### config.mk
export PLATFORM = ihp-sg13g2
export DESIGN_NAME = falafel_output_packer
export DESIGN_NICKNAME = d
export VERILOG_FILES = /design/src/rtl/falafel_pkg.sv /design/src/rtl/falafel_fifo.sv /design/src/rtl/falafel_output_packer.sv
export SDC_FILE = /design/constraint.sdc
export NUM_CORES = 1
export LEC_CHECK = 0
export BUFFER_PORTS_ARGS = -buffer_cell sg13g2_buf_2
export CORE_ASPECT_RATIO = 1.2
export CORE_MARGIN = 35
export CORE_UTILIZATION = 45
export CTS_CLUSTER_DIAMETER = 50
export CTS_CLUSTER_SIZE = 4
export DETAILED_ROUTE_END_ITERATION = 12
export GPL_ROUTABILITY_DRIVEN = 1
export PLACE_DENSITY = 0.76
export SYNTH_ARGS = -nofsm -noshare
export SYNTH_HDL_FRONTEND = slang
export SYNTH_SLANG_ARGS = --single-unit
### constraint.sdc
create_clock -name clk_i -period 2.8 [get_ports clk_i]
set_input_delay 0 -clock clk_i [delete_from_list [all_inputs] [get_ports clk_i]]
set_output_delay 0 -clock clk_i [all_outputs]
set_load 0.05 [all_outputs]
### src/rtl/falafel_pkg.sv
// Shared widths, opcodes and message layouts for the falafel allocator blocks.
package falafel_pkg;

  localparam int DATA_W      = 32;
  localparam int MSG_ID_SIZE = 8;
  localparam int OPCODE_W    = 4;

  // Request/response opcodes carried in the header word.
  typedef enum logic [OPCODE_W-1:0] {
    REQ_NOP             = 4'd0,
    REQ_ALLOC_MEM       = 4'd1,
    REQ_FREE_MEM        = 4'd2,
    REQ_ACCESS_REGISTER = 4'd3
  } opcode_e;

  // Header word: opcode in the top bits, then the message id, rest reserved.
  typedef struct packed {
    opcode_e                                opcode;
    logic [MSG_ID_SIZE-1:0]                 id;
    logic [DATA_W-OPCODE_W-MSG_ID_SIZE-1:0] rsvd;
  } base_header_t;

  // One buffered response: message id plus its result word.
  typedef struct packed {
    logic [MSG_ID_SIZE-1:0] id;
    logic [DATA_W-1:0]      data;
  } alloc_entry_t;

endpackage

### src/rtl/falafel_fifo.sv
// Small synchronous FIFO with a combinational head output. A push and a pop
// in the same cycle both take effect; pushes are ignored while full.
module falafel_fifo #(
  parameter int DATA_W      = 32,
  parameter int NUM_ENTRIES = 2
) (
  input  logic              clk_i,
  input  logic              rst_ni,
  input  logic              push_i,
  input  logic [DATA_W-1:0] data_i,
  input  logic              pop_i,
  output logic [DATA_W-1:0] data_o,
  output logic              full_o,
  output logic              empty_o
);

  localparam int PTR_W = (NUM_ENTRIES > 1) ? $clog2(NUM_ENTRIES) : 1;
  localparam int CNT_W = $clog2(NUM_ENTRIES + 1);
  localparam logic [PTR_W-1:0] LAST_PTR = PTR_W'(NUM_ENTRIES - 1);
  localparam logic [CNT_W-1:0] FULL_CNT = CNT_W'(NUM_ENTRIES);

  logic [DATA_W-1:0] r_mem [NUM_ENTRIES];
  logic [PTR_W-1:0]  r_rdPtr;
  logic [PTR_W-1:0]  r_wrPtr;
  logic [CNT_W-1:0]  r_count;
  logic              w_doPush;
  logic              w_doPop;

  assign full_o   = (r_count == FULL_CNT);
  assign empty_o  = (r_count == '0);
  assign w_doPush = push_i && !full_o;
  assign w_doPop  = pop_i && !empty_o;
  assign data_o   = r_mem[r_rdPtr];

  // Storage is not reset; the occupancy count decides what is valid.
  always_ff @(posedge clk_i) begin
    if (w_doPush) begin
      r_mem[r_wrPtr] <= data_i;
    end
  end

  // Pointers and occupancy, cleared by the synchronous reset.
  always_ff @(posedge clk_i) begin
    if (!rst_ni) begin
      r_rdPtr <= '0;
      r_wrPtr <= '0;
      r_count <= '0;
    end else begin
      if (w_doPush) begin
        r_wrPtr <= (r_wrPtr == LAST_PTR) ? '0 : r_wrPtr + 1'b1;
      end
      if (w_doPop) begin
        r_rdPtr <= (r_rdPtr == LAST_PTR) ? '0 : r_rdPtr + 1'b1;
      end
      case ({w_doPush, w_doPop})
        2'b10:   r_count <= r_count + CNT_W'(1);
        2'b01:   r_count <= r_count - CNT_W'(1);
        default: r_count <= r_count;
      endcase
    end
  end

endmodule

### src/rtl/falafel_output_packer.sv
// Buffers alloc/free/config responses in per-channel FIFOs and serialises each
// one as a header word followed by a data word, arbitrating round-robin.
module falafel_output_packer
  import falafel_pkg::*;
#(
  parameter int NUM_FIFO_ENTRIES = 2
) (
  input  logic              clk_i,
  input  logic              rst_ni,
  input  logic              alloc_rsp_val_i,
  output logic              alloc_rsp_rdy_o,
  input  alloc_entry_t      alloc_rsp_data_i,
  input  logic              free_rsp_val_i,
  output logic              free_rsp_rdy_o,
  input  alloc_entry_t      free_rsp_data_i,
  input  logic              config_rsp_val_i,
  output logic              config_rsp_rdy_o,
  input  alloc_entry_t      config_rsp_data_i,
  output logic              rsp_val_o,
  input  logic              rsp_rdy_i,
  output logic [DATA_W-1:0] rsp_data_o
);

  localparam int NUM_CH  = 3;
  localparam int ENTRY_W = MSG_ID_SIZE + DATA_W;

  typedef enum logic [1:0] {
    STATE_IDLE,
    STATE_SEND_HEADER,
    STATE_SEND_DATA
  } state_e;

  state_e              r_state;
  state_e              w_nextState;
  logic [1:0]          rr_q;
  logic [1:0]          grant_q;
  logic [1:0]          w_nextRr;
  logic [1:0]          w_nextGrant;
  logic [1:0]          w_pick;
  logic [NUM_CH-1:0]   w_inVal;
  logic [ENTRY_W-1:0]  w_inData [NUM_CH];
  logic [NUM_CH-1:0]   w_full;
  logic [NUM_CH-1:0]   w_empty;
  logic [NUM_CH-1:0]   w_pop;
  logic [ENTRY_W-1:0]  w_head [NUM_CH];
  alloc_entry_t        w_grantHead;
  opcode_e             w_grantOp;
  base_header_t        w_header;

  assign w_inVal     = {config_rsp_val_i, free_rsp_val_i, alloc_rsp_val_i};
  assign w_inData[0] = alloc_rsp_data_i;
  assign w_inData[1] = free_rsp_data_i;
  assign w_inData[2] = config_rsp_data_i;

  assign alloc_rsp_rdy_o  = ~w_full[0];
  assign free_rsp_rdy_o   = ~w_full[1];
  assign config_rsp_rdy_o = ~w_full[2];

  for (genvar g = 0; g < NUM_CH; g++) begin : g_fifo
    falafel_fifo #(
      .DATA_W      (ENTRY_W),
      .NUM_ENTRIES (NUM_FIFO_ENTRIES)
    ) u_fifo (
      .clk_i   (clk_i),
      .rst_ni  (rst_ni),
      .push_i  (w_inVal[g] && !w_full[g]),
      .data_i  (w_inData[g]),
      .pop_i   (w_pop[g]),
      .data_o  (w_head[g]),
      .full_o  (w_full[g]),
      .empty_o (w_empty[g])
    );
  end

  // Round-robin pick: first non-empty channel starting from rr_q, wrapping.
  always_comb begin
    w_pick = 2'd0;
    case (rr_q)
      2'd1: begin
        if (!w_empty[1])      w_pick = 2'd1;
        else if (!w_empty[2]) w_pick = 2'd2;
        else                  w_pick = 2'd0;
      end
      2'd2: begin
        if (!w_empty[2])      w_pick = 2'd2;
        else if (!w_empty[0]) w_pick = 2'd0;
        else                  w_pick = 2'd1;
      end
      default: begin
        if (!w_empty[0])      w_pick = 2'd0;
        else if (!w_empty[1]) w_pick = 2'd1;
        else                  w_pick = 2'd2;
      end
    endcase
  end

  // Head entry and opcode of the granted channel; stable until it is popped.
  always_comb begin
    w_grantHead = w_head[0];
    w_grantOp   = REQ_ALLOC_MEM;
    case (grant_q)
      2'd1: begin
        w_grantHead = w_head[1];
        w_grantOp   = REQ_FREE_MEM;
      end
      2'd2: begin
        w_grantHead = w_head[2];
        w_grantOp   = REQ_ACCESS_REGISTER;
      end
      default: begin
        w_grantHead = w_head[0];
        w_grantOp   = REQ_ALLOC_MEM;
      end
    endcase
    w_header        = '0;
    w_header.opcode = w_grantOp;
    w_header.id     = w_grantHead.id;
  end

  // Next-state, grant and output logic of the two-word serialiser.
  always_comb begin
    w_nextState = r_state;
    w_nextGrant = grant_q;
    w_nextRr    = rr_q;
    w_pop       = '0;
    rsp_val_o   = 1'b0;
    rsp_data_o  = '0;
    case (r_state)
      STATE_IDLE: begin
        if (|(~w_empty)) begin
          w_nextGrant = w_pick;
          w_nextState = STATE_SEND_HEADER;
        end
      end
      STATE_SEND_HEADER: begin
        rsp_val_o  = 1'b1;
        rsp_data_o = w_header;
        if (rsp_rdy_i) begin
          w_nextState = STATE_SEND_DATA;
        end
      end
      STATE_SEND_DATA: begin
        rsp_val_o  = 1'b1;
        rsp_data_o = w_grantHead.data;
        if (rsp_rdy_i) begin
          w_pop[grant_q] = 1'b1;
          w_nextRr       = (grant_q == 2'd2) ? 2'd0 : grant_q + 2'd1;
          w_nextState    = STATE_IDLE;
        end
      end
      default: begin
        w_nextState = STATE_IDLE;
      end
    endcase
  end

  // State, grant and round-robin pointer registers.
  always_ff @(posedge clk_i) begin
    if (!rst_ni) begin
      r_state <= STATE_IDLE;
      rr_q    <= 2'd0;
      grant_q <= 2'd0;
    end else begin
      r_state <= w_nextState;
      rr_q    <= w_nextRr;
      grant_q <= w_nextGrant;
    end
  end

endmodule

# Word level (Yosys, flattened, before mapping)
# Memories as Yosys holds them, arrays and structs flattened. A register that Yosys moved wholly into a read port is not among the register bits.
# Cells that the tools add are included.
# Widths: inputs -> output; s select.
# op_classes
add_sub_neg	13
mul	0
n_div	0
order_cmp	2
eq_ne	18
n_shift	0
mux	41
bitwise	4
n_reduce_logical	28
# op_table
op	n
$pmux 40 s2	1
$pmux 32 s2	1
$mux 1	21
$pmux 2 s2	5
$eq 2x2->1 const B	9
$mux 2	9
$eq 2x1->1 const B	6
$logic_and 1x1->1	10
$add 2x1->2 const B	4
$logic_not 2->1	4
$add 1x1->1 const B	6
$logic_not 1->1	6
$mux 3	2
$ne 2x2->1 const B	3
$pmux 2 s3	1
$reduce_bool 2->1	3
$sub 2x1->2 const B	3
$reduce_and 2->1	2
$lt 2x3->1 const B	1
$not 1->1	3
$not 3->3	1
$reduce_and 3->1	1
$reduce_or 3->1	1
$demux 1 s2	1
other kinds (2)	2
# word_totals
register_bits	18
latch_bits	0
mem_bits_rw	240
romBits	0
inputBits	126
output_inout_bits	36
mem_count	3
# mem_list
name	depth	width	rd	rd_ports_with_merged_regs	wr	line	text
g_fifo[0].u_fifo.r_mem	2	40	1	1	1	falafel_fifo.sv:22	logic [DATA_W-1:0] r_mem [NUM_ENTRIES];
g_fifo[1].u_fifo.r_mem	2	40	1	1	1	falafel_fifo.sv:22	
g_fifo[2].u_fifo.r_mem	2	40	1	1	1	falafel_fifo.sv:22	

# Logic depth before layout (Yosys ltp)
# Gate-level depths: netlist of the first run.
# logic_depth
ltp_word	9
mapped_depth	7
depth_no_buf	4

# By module
# A second synthesis of the first run with hierarchy kept.
# unflattened
hier_cells	1013
hier_area_um2	23991.8
# by_module_without_submodules
module	n_inst	cells_per_inst	area_each_um2	seq_area_each_um2
falafel_fifo at g_fifo[0].u_fifo ...	2	245	6775.0	4164.0
falafel_fifo at g_fifo[2].u_fifo	1	245	6796.7	4164.0
falafel_output_packer	1	278	3645.1	293.9

# Worst setup path after synthesis of the first run
# OpenSTA, ideal clock, no wires.
# synth_path
path_type	register to output
from	register with a tool-made name
to	output port rsp_data_o[28]
arrival_time_ns	1.124
slack_ns	1.676
stages_incl_launch_ff	6
cell_sequence	dfrbpq_1 > buf_2 > buf_2 > mux2_1 > o21ai_1 > a221oi_1
# synth_rtl
item	line	text
end: declaration	falafel_output_packer.sv:21	output logic [DATA_W-1:0] rsp_data_o

==> metrics.cfg, run 1 <==
[cts]
clk_latency_ns=0.40
cts_root_buffer=buf_8
clk_path_buf_depth=3
cts-resized-gates=0
htree_levels=4
post-cts-setup-buffer-count=0
clkTransAtPathRegs_ns=0.02
ctsHoldBuffers=126
cts_buffers=83
cts_tree=built
clkSinkCount=261

[drt]
dr.pass1.iters=4
routedWlPerCell_um=31.4
drt-metal2-wl_mm=28.6
drtIter0Drc=362
wl_metal3_mm=22.1
antenna_left=0
routed_wl_mm=51.7
wl_metal4_mm=1.03
drc=0
vias=9048
viasPerCell=5.50

[critical_path]
cp-end-kind=output pin
startpoint_type=flip-flop
critical_path_buf_inv_count=4
required_ns=2.80
regToRegEndpoint=g_fifo[1].u_fifo.r_mem[1][23]
crit_family=buffers and inverters
path_class=flip-flop to output pin
slowest_delay_ns=0.29
cpMaxStageDelayCell=buf_1
cp_max_fo=8
worstPathArrival_ns=1.99
critical_path.cell_chain=buf_1 -> buf_1 -> buf_1 -> mux2_1 -> mux2_1 -> nand2_1 -> a21oi_1 -> buf_2
r2r-start=g_fifo[1].u_fifo.r_count[0]
crit_top_cell=buf_1
ff2ff_setup_slack_ns=1.16
r2r_cells=5

[status]
outcome=finished, violations left
violations=max-fanout violations

[timing]
fin_worst_skew_ns=0.0127
setup_tns_ns=0
drv_fanout=1
maxSlewViolCount=0
finalSetupViolCount=0
clock.fmax_mhz=502
finalCritPeriodShare_pct=71.2
rsz0062_at_grt=false
layout_min_cycle_time_ns=1.99
hold_violations=0
worst-slew-pin-transition_ns=0.666
slew-limit-headroom_pct=73.4
whs_ns=0.162

[hold_path]
hold_depth=3
min_path_type=primary input to flip-flop
hp-start=free_rsp_data_i[12]
hold_end=g_fifo[1].u_fifo.r_mem[0][12]

[global_routing]
grt-ovfl-total=0
grt_pass1_wl_mm=76.0
groute.usage.overall_pct=7.51
grt_pass1_vias=9985
grt_max_degree=17
antenna_found_initial=0

[yosys]
netlist_top_cells_area=dfrbpq_1 54%, mux2_1 30%, buf_8 2.7%
synth_area_leader_cell=dfrbpq_1
netlist.area_leader.share_pct=54.3
syn_avg_cell_area_um2=23.8
syn_inst=991
yosysWarnings=1
synth_cell_type_count=31
synth_common_cells=394 x mux2_1, 261 x dfrbpq_1, 46 x a21oi_1
ys_ff_latch=261
netlist_area_um2=23500
yosysMostFrequentCell=mux2_1
ys_seq_area_share_pct=54.3
ys.flop_type=dfrbpq_1

[die]
die_width_um=279
n_tap_cell=0
core_area_um2=51200
rows=65
start_util_pct=46.0
die_y_um=321
fp.dieArea_um2=89400
ioPinCount=162

[power]
power-per-cell-area_nw_per_um2=465
power_leakage_nw=1480
peakVddDrop_mv=8.21
total_power_mw=15.2

[final_layout]
drive_above_1_share_pct=16.7
antenna_cells=0
nets=1756
fillers=2278
synthToLayoutAreaGrowth_pct=39.3

[placed_design]
hpwl_mm=38.7
portBuffers=161
place.gp.congestion=0.539

[run]
cap_violations=0

-- layer usage --
metal	up-vias	global-route usage (%)	share of wire (%)
Metal5	-	0	0
Metal4	0	0.119	2.0
Metal3	123	11.6	43
Metal2	4142	19.1	55
Metal1	4783	-	-
-- area by class of cell --
class                   instances  area (um^2)  area share, %
clock inverters                 3         16.3         0.0498
tie cells                     261         1890           5.78
repair buffers                371         4140           12.6
inverters                       6         38.1          0.116
multi-input cells             646         9530           29.1
flip-flops and latches        261        12800           39.0
clock buffers                  97         4380           13.4
-- power breakdown --
group | internal, mW | switching, mW
clock network | 4.98 | 1.67
registers | 6.30 | 0.353
logic | 1.12 | 0.813
-- placed cells by master, fill, tap and decap left out, types with 2 or more instances in the layout --
cell type      netlist  final
xor2_1               3      3
nand3_1              5      5
xnor2_1              2      2
buf_1               13     80
a221oi_1            10     10
inv_1                5      8
nand2_2              3      3
nor2b_1             11     11
nand2b_1            34     34
o21ai_1             31     31
dfrbpq_1           261    261
mux2_1             394    394
tiehi                1    261
dlygate4sd3_1        0    126
nor2_1              18     18
a21o_1              13     13
nor2_2               4      4
nor3_1               3      3
or2_1                6      6
buf_2               22    164
a21oi_1             46     46
and2_1               3      3
nand2b_2             4      4
buf_16               1     96
nand2_1             39     39
a22oi_1             14     14
-- state kept, by name, summed over array words and instances (netlist names), named ones only --
register	count
rr_q	2
r_state	2
g_fifo.u_fifo.r_count	6
g_fifo.u_fifo.r_wrPtr	3
g_fifo.u_fifo.r_mem	240
grant_q	2
g_fifo.u_fifo.r_rdPtr	3
-- worst register-to-register path, stage by stage, from the launching register on --
cell and delay [ns]:
dfrbpq_1 0.21, nand2b_2 0.15, nand3_1 0.56, buf_4 0.26, buf_2 0.17, mux2_1 0.17
-- metrics by stage --
| stage | util (%) | setup WS [ns] | cell area, um^2 | instances |
|---|---|---|---|---|
| after global routing | 64.0 | 0.624 | 32800 | 1645 |
| after global placement | 51.4 | 1.24 | 26300 | 1419 |
| after detailed placement | 51.4 | 1.22 | 26300 | 1419 |
| after floorplan | - | 1.68 | 25400 | 1251 |
| final | 64.0 | 0.807 | 32800 | 1645 |
| after CTS | 64.0 | 0.763 | 32800 | 1645 |
-- how the worst max path moves through the flow --
stage | start | slack, ns | end | depth (start not counted)
finish | flip-flop | 0.81 | rsp_data_o[12] | 8
CTS | flip-flop | 0.76 | rsp_data_o[17] | 8
global placement | g_fifo[1].u_fifo.r_count[0] | 1.24 | g_fifo[1].u_fifo.r_mem[1][29] | 5
floorplan | flip-flop | 1.68 | rsp_data_o[28] | 5
detailed placement | g_fifo[2].u_fifo.r_count[0] | 1.22 | g_fifo[2].u_fifo.r_mem[1][15] | 5
global route | flip-flop | 0.62 | rsp_data_o[12] | 8
-- cells by family (layout without fill, tap and decap cells) --
group	Yosys count	in the layout	share of synthesized area [%]
compound gates	114	114	4.93
xor+xnor	5	5	0.308
buf+inv	83	477	5.17
flops	261	261	54.3
mux	394	394	30.4
other cells	1	261	0.0308
simple gates	133	133	4.87
Note: power is estimated with default switching activity, not from simulation.
==> run 2: changes to the inputs <==
- ABC_AREA: unset -> 1
- PLACE_DENSITY: 0.76 -> 0.78
- clock period: 2.8 -> 1.75 ns (I/O delays scaled with it)
==> metrics.cfg, run 2 <==
[timing]
layout_setup_ws_ns=0.122  ; was 0.807 ns
finalCritPeriodShare_pct=93.0
clock.fmax_mhz=614
slew-limit-headroom_pct=82.3  ; was 73.4%
finalSetupViolCount=0  ; unchanged
hold_violations=0  ; unchanged
maxSlewViolCount=0  ; unchanged
fin_worst_skew_ns=0.0105  ; was 0.0127 ns
drv_fanout=1  ; unchanged
layout_min_cycle_time_ns=1.63
worst-slew-pin-transition_ns=0.444  ; was 0.666 ns

[power]
peakVddDrop_mv=20.9  ; was 8.21 mV
internal_power_mw=18.7  ; was 12.4 mW
p_seq_share_pct=43.1  ; was 43.7%
p_clk_share_pct=45.5  ; was 43.7%
p_switching_mw=4.75  ; was 2.84 mW
swShare_pct=20.2  ; was 18.6%
power_leakage_nw=1430  ; was 1480 nW
power-per-cell-area_nw_per_um2=703  ; was 465 nW/um^2
total_power_mw=23.5  ; was 15.2 mW
combPwrFrac_pct=11.4  ; was 12.7%

[die]
fp.dieArea_um2=89700  ; was 89400 um^2
die_y_um=321  ; about the same
start_util_pct=46.1  ; was 46.0%
core_area_um2=51300  ; was 51200 um^2
rows=65  ; unchanged
die_width_um=279  ; about the same
ioPinCount=162  ; unchanged
n_tap_cell=0  ; unchanged

[status]
violations=max-fanout violations  ; unchanged
outcome=finished, violations left  ; unchanged

[cts]
clkTransAtPathRegs_ns=0.02  ; about the same
cts_tree=built  ; unchanged
cts_buffers=84  ; was 83
clkSinkCount=261  ; unchanged
clk_latency_ns=0.40  ; about the same
htree_levels=4  ; unchanged
clk_path_buf_depth=3  ; unchanged
cts_root_buffer=buf_8  ; unchanged

[drt]
dr.pass1.iters=5  ; was 4
vias=12300  ; was 9048
drt-metal2-wl_mm=33.2  ; was 28.6 mm
routed_wl_mm=58.8  ; was 51.7 mm
wl_metal4_mm=3.20  ; was 1.03 mm
routedWlPerCell_um=26.4  ; was 31.4 um
top_layer_used=Metal4  ; unchanged
wl_metal3_mm=22.4  ; was 22.1 mm
drc=0  ; unchanged
antenna_left=0  ; unchanged
drtIter0Drc=790  ; was 362
viasPerCell=5.53  ; was 5.50

[global_routing]
antenna_found_initial=0  ; unchanged
grt_pass1_wl_mm=87.4  ; was 76.0 mm
grt-ovfl-total=0  ; unchanged
grt_pass1_vias=12100  ; was 9985
grt_max_degree=17  ; unchanged
groute.usage.overall_pct=8.46  ; was 7.51%

[yosys]
synth_area_leader_cell=dfrbpq_1  ; unchanged
synth-compound-area-share_pct=15.4  ; was 4.93%
yosysMostFrequentCell=nand2_1  ; was mux2_1
synthSimpleGateAreaFrac_pct=16.1  ; was 4.87%
synth_comb_area_leader=simple AND/OR/NAND/NOR gates  ; was multiplexers
netlist_area_um2=23600  ; was 23500 um^2
netlist_top_cells_area=dfrbpq_1 54%, o21ai_1 8.6%, nand2_1 8.3%  ; was dfrbpq_1 54%, mux2_1 30%, buf_8 2.7%
ys_seq_area_share_pct=54.1  ; was 54.3%
ys_ff_latch=261  ; unchanged
netlist.area_leader.share_pct=54.1  ; was 54.3%
synth_cell_type_count=25  ; was 31
syn_inst=1519  ; was 991
syn_avg_cell_area_um2=15.6  ; was 23.8 um^2
ys.flop_type=dfrbpq_1  ; unchanged
synth_common_cells=269 x nand2_1, 261 x dfrbpq_1, 225 x o21ai_1  ; was 394 x mux2_1, 261 x dfrbpq_1, 46 x a21oi_1
synth_mux_area_share_pct=3.38  ; was 30.4%
yosysWarnings=1  ; unchanged
synth_xor_area_share_pct=0.123  ; was 0.308%

[final_layout]
fin_cells=2230  ; was 1645
antenna_cells=0  ; unchanged
top_register=g_fifo.u_fifo.r_mem  ; unchanged
synthToLayoutAreaGrowth_pct=41.2  ; was 39.3%
largest_reg_flops=240  ; unchanged
largestRegisters=g_fifo.u_fifo.r_mem: 240 flops, g_fifo.u_fifo.r_count: 6 flops  ; unchanged
post-route-util_pct=65.1  ; was 64.0%
fillers=2359  ; was 2278
final_cell_mix=268 x nand2_1, 261 x tiehi, 260 x dfrbpq_1  ; was 394 x mux2_1, 261 x dfrbpq_1, 261 x tiehi
nets=2339  ; was 1756
fin_area_um2=33400  ; was 32800 um^2
drive_above_1_share_pct=14.5  ; was 16.7%
final_common_cell=nand2_1  ; was mux2_1

[placed_design]
dp_cells=1992  ; was 1419
place.gp.congestion=0.530  ; was 0.539
hpwl_mm=42.7  ; was 38.7 mm
place_area_um2=26800  ; was 26300 um^2
portBuffers=161  ; unchanged
place_ws_ns=0.408  ; was 1.22 ns

[hold_path]
min_path_type=primary input to flip-flop  ; unchanged

[critical_path]
cp-end-kind=output pin  ; unchanged
path_class=flip-flop to output pin  ; unchanged
cp_max_fo=8  ; unchanged
required_ns=1.75  ; was 2.80 ns
worstPathArrival_ns=1.63  ; was 1.99 ns
startpoint_type=flip-flop  ; unchanged

[run]
cap_violations=0  ; unchanged

==> run 2: layer usage <==
metal / up-vias / global-route usage (%)
Metal5: - / 0
Metal4: 0 / 0.309
Metal3: 453 / 11.5
Metal2: 5662 / 23.2
Metal1: 6207 / -
==> run 2: kinds of logic after synthesis <==
group | Yosys count
muxes | 44
DFF | 261
AOI/OAI and AO/OA | 401
and+or+nand+nor | 490
other | 1
xor gates and xnor gates | 2
buffers and inverters | 320
==> run 2: path summary, 6_finish.rpt <==
check / depth (start not counted) / endpoint / slack (ns) / startpoint
setup / recovery: 7 / rsp_data_o[2] / 0.12 / flip-flop
hold / removal: 4 / g_fifo[2].u_fifo.r_mem[1][12] / 0.16 / config_rsp_data_i[12]
setup reg to reg: 6 / r_state[1] / 0.32 / r_state[1]
hold reg to reg: 2 / g_fifo[0].u_fifo.r_mem[0][28] / 0.29 / g_fifo[0].u_fifo.r_mem[0][28]
==> run 2: cell type report <==
type / count / area, um^2 / share of cell area, %
repair buffers: 447 / 4790 / 14.3
flip-flops and latches: 261 / 12800 / 38.3
clock inverters: 6 / 34.5 / 0.103
inverters: 221 / 1230 / 3.70
multi-input cells: 937 / 8270 / 24.8
tie cells: 261 / 1890 / 5.67
clock buffers: 97 / 4380 / 13.1
==> run 2: power by group through the flow <==
stage	Combinational, mW	Clock (mW)	Sequential [mW]
after floorplan	1.73	0	9.99
after global placement	2.28	0	10.1
after CTS	2.61	10.7	10.1
after global routing	2.99	11.0	10.2
after detailed placement	2.37	0	10.1
final	2.68	10.7	10.1
==> run 2: metrics by stage <==
step           hold WS, ns   TNS (ns)
2_1_floorplan       0.0714          0
3_3_place_gp         0.173          0
3_5_place_dp         0.177          0
4_1_cts              0.115          0
5_1_grt              0.116  -0.000547
6_report             0.157          0
==> run 2: critical path, stage by stage, from the launching register on <==
cell	delay [ns]
dfrbpq_1	0.27
buf_4	0.19
buf_2	0.16
mux2_1	0.22
nand2_1	0.05
nand3_1	0.11
and2_1	0.10
buf_2	0.14
==> run 2: what timing repair did <==
action | 4_1_cts | 5_1_grt
hold buffers | 126 | 0
endpoints found under the hold margin | 258 | 0
setup endpoints to repair | 6 | 27
gates resized for setup | 2 | 20
setup buffers | 0 | 9
pin swaps | 0 | 1
==> run 3: changes to the inputs <==
- CORE_UTILIZATION: 45 -> 53
- GPL_TIMING_DRIVEN: unset -> 0
- PLACE_DENSITY: 0.78 -> 0.89
==> metrics.cfg, run 3 (synthesis gave the netlist of run 2 again) <==
[final_layout]
nets=2363  ; was 2339
antenna_cells=0  ; unchanged
largestRegisters=g_fifo.u_fifo.r_mem: 240 flops, g_fifo.u_fifo.r_count: 6 flops  ; unchanged
post-route-util_pct=78.6  ; was 65.1%
synthToLayoutAreaGrowth_pct=45.1  ; was 41.2%
final_common_cell=nand2_1  ; unchanged
largest_reg_flops=240  ; unchanged
top_register=g_fifo.u_fifo.r_mem  ; unchanged
final_cell_mix=262 x nand2_1, 261 x tiehi, 257 x dfrbpq_1  ; was 268 x nand2_1, 261 x tiehi, 260 x dfrbpq_1
drive_above_1_share_pct=18.8  ; was 14.5%

[timing]
drv_fanout=1  ; unchanged
clock.fmax_mhz=593  ; was 614 MHz
fin_worst_skew_ns=0.00858  ; was 0.0105 ns
whs_ns=0.164  ; was 0.157 ns
maxSlewViolCount=0  ; unchanged
finalCritPeriodShare_pct=96.3  ; was 93.0%
worst-slew-pin-transition_ns=0.386  ; was 0.444 ns
hold_violations=0  ; unchanged
slew-limit-headroom_pct=84.6  ; was 82.3%
layout_min_cycle_time_ns=1.69  ; was 1.63 ns
finalSetupViolCount=0  ; unchanged

[global_routing]
grt_max_degree=17  ; unchanged
groute.usage.overall_pct=12.2  ; was 8.46%
antenna_found_initial=0  ; unchanged
grt_pass1_wl_mm=108  ; was 87.4 mm
grt_pass1_vias=13400  ; was 12100
grt-ovfl-total=0  ; unchanged

[power]
p_clk_share_pct=44.7  ; was 45.5%
internal_power_mw=18.8  ; was 18.7 mW
combPwrFrac_pct=13.0  ; was 11.4%
peakVddDrop_mv=13.4  ; was 20.9 mV
swShare_pct=21.8  ; was 20.2%
total_power_mw=24.1  ; was 23.5 mW
power_leakage_nw=970  ; was 1430 nW
p_seq_share_pct=42.2  ; was 43.1%
p_switching_mw=5.24  ; was 4.75 mW
power-per-cell-area_nw_per_um2=702  ; was 703 nW/um^2

[cts]
htree_levels=4  ; unchanged
clkSinkCount=261  ; unchanged
cts_tree=built  ; unchanged
clkTransAtPathRegs_ns=0.02  ; about the same
post-cts-setup-buffer-count=0  ; unchanged
clk_path_buf_depth=3  ; unchanged
cts_root_buffer=buf_8  ; unchanged
cts_buffers=83  ; was 84
clk_latency_ns=0.40  ; about the same

[critical_path]
ff2ff_setup_slack_ns=0.19  ; was 0.32 ns
cp_max_fo=8  ; unchanged
cp-end-kind=output pin  ; unchanged
worstPathArrival_ns=1.69  ; was 1.63 ns
startpoint_type=flip-flop  ; unchanged
path_class=flip-flop to output pin  ; unchanged
required_ns=1.75  ; about the same

[die]
n_tap_cell=0  ; unchanged
fp.dieArea_um2=79200  ; was 89700 um^2
die_y_um=301  ; was 321 um
ioPinCount=162  ; unchanged
rows=60  ; was 65
core_area_um2=43700  ; was 51300 um^2
die_width_um=263  ; was 279 um
start_util_pct=54.2  ; was 46.1%

[run]
cap_violations=0  ; unchanged

[placed_design]
place.gp.congestion=0.525  ; was 0.530
hpwl_mm=47.9  ; was 42.7 mm
portBuffers=160  ; was 161

[drt]
routed_wl_mm=75.8  ; was 58.8 mm
drtIter0Drc=1540  ; was 790
antenna_left=0  ; unchanged
viasPerCell=6.26  ; was 5.53
routedWlPerCell_um=33.7  ; was 26.4 um
vias=14100  ; was 12300
drc=0  ; unchanged
dr.pass1.iters=5  ; unchanged

[hold_path]
min_path_type=primary input to flip-flop  ; unchanged

[status]
violations=max-fanout violations  ; unchanged
outcome=finished, violations left  ; unchanged

## run 3: area by class of cell
type / instances / area (um^2)
sequential: 261 / 12800
fill: 1451 / 9340
multi-input combinational: 937 / 8300
clock buffer: 97 / 4380
timing repair buffer: 374 / 4330
tie: 261 / 1890
buffer: 98 / 1370
inverter: 221 / 1240
clock inverter: 2 / 12.7
## run 3: power by group through the flow
stage,sequential [mW],combinational [mW],clock [mW]
3_3_place_gp,10.1,2.35,0
4_1_cts,10.1,2.90,10.7
3_5_place_dp,10.1,2.56,0
6_report,10.2,3.14,10.8
5_1_grt,10.2,3.39,11.0
2_1_floorplan,9.99,1.73,0
## run 3: path summary, 6_finish.rpt
check | startpoint | to | depth (start not counted)
worst min-delay path | alloc_rsp_data_i[26] | g_fifo[0].u_fifo.r_mem[1][26] | 4
worst max-delay path | grant_q[1] | rsp_data_o[18] | 10
worst max register to register | g_fifo[1].u_fifo.r_count[0] | g_fifo[1].u_fifo.r_mem[1][14] | 10
worst min register to register | g_fifo[1].u_fifo.r_mem[0][23] | g_fifo[1].u_fifo.r_mem[0][23] | 2
## run 3: layer usage
layer | global-route usage (%) | wire length (um) | vias up
Metal1 | - | - | 6251
Metal2 | 32.4 | 37600 | 6649
Metal3 | 15.8 | 28100 | 1160
Metal4 | 2.60 | 9960 | 39
Metal5 | 0 | 207 | -
## run 3: critical path: stages (launching register included)
cell and delay, ns:
dfrbpq_2 0.22, inv_1 0.05, nand2_2 0.04, buf_8 0.08, buf_4 0.11, buf_2 0.17
a21oi_1 0.08, o21ai_1 0.08, nand3_1 0.18, and2_1 0.12, buf_2 0.14
## run 3: through the flow
step           instances  setup TNS (ns)  cell area [um^2]  setup WS (ns)
4_1_cts             2252               0             34200       0.000445
6_report            2251               0             34300         0.0649
3_5_place_dp        2027               0             27600          0.233
3_3_place_gp        1939               0             27000          0.552
5_1_grt             2251         -0.0121             34300        -0.0113
2_1_floorplan       1779               0             25500          0.789
## run 3: timing repair
item | 4_1_cts | 5_1_grt
pin swaps | 6 | 7
hold endpoints to repair | 257 | 0
hold buffers | 126 | 0
endpoints found under the setup margin | 21 | 26
resized for setup | 29 | 39
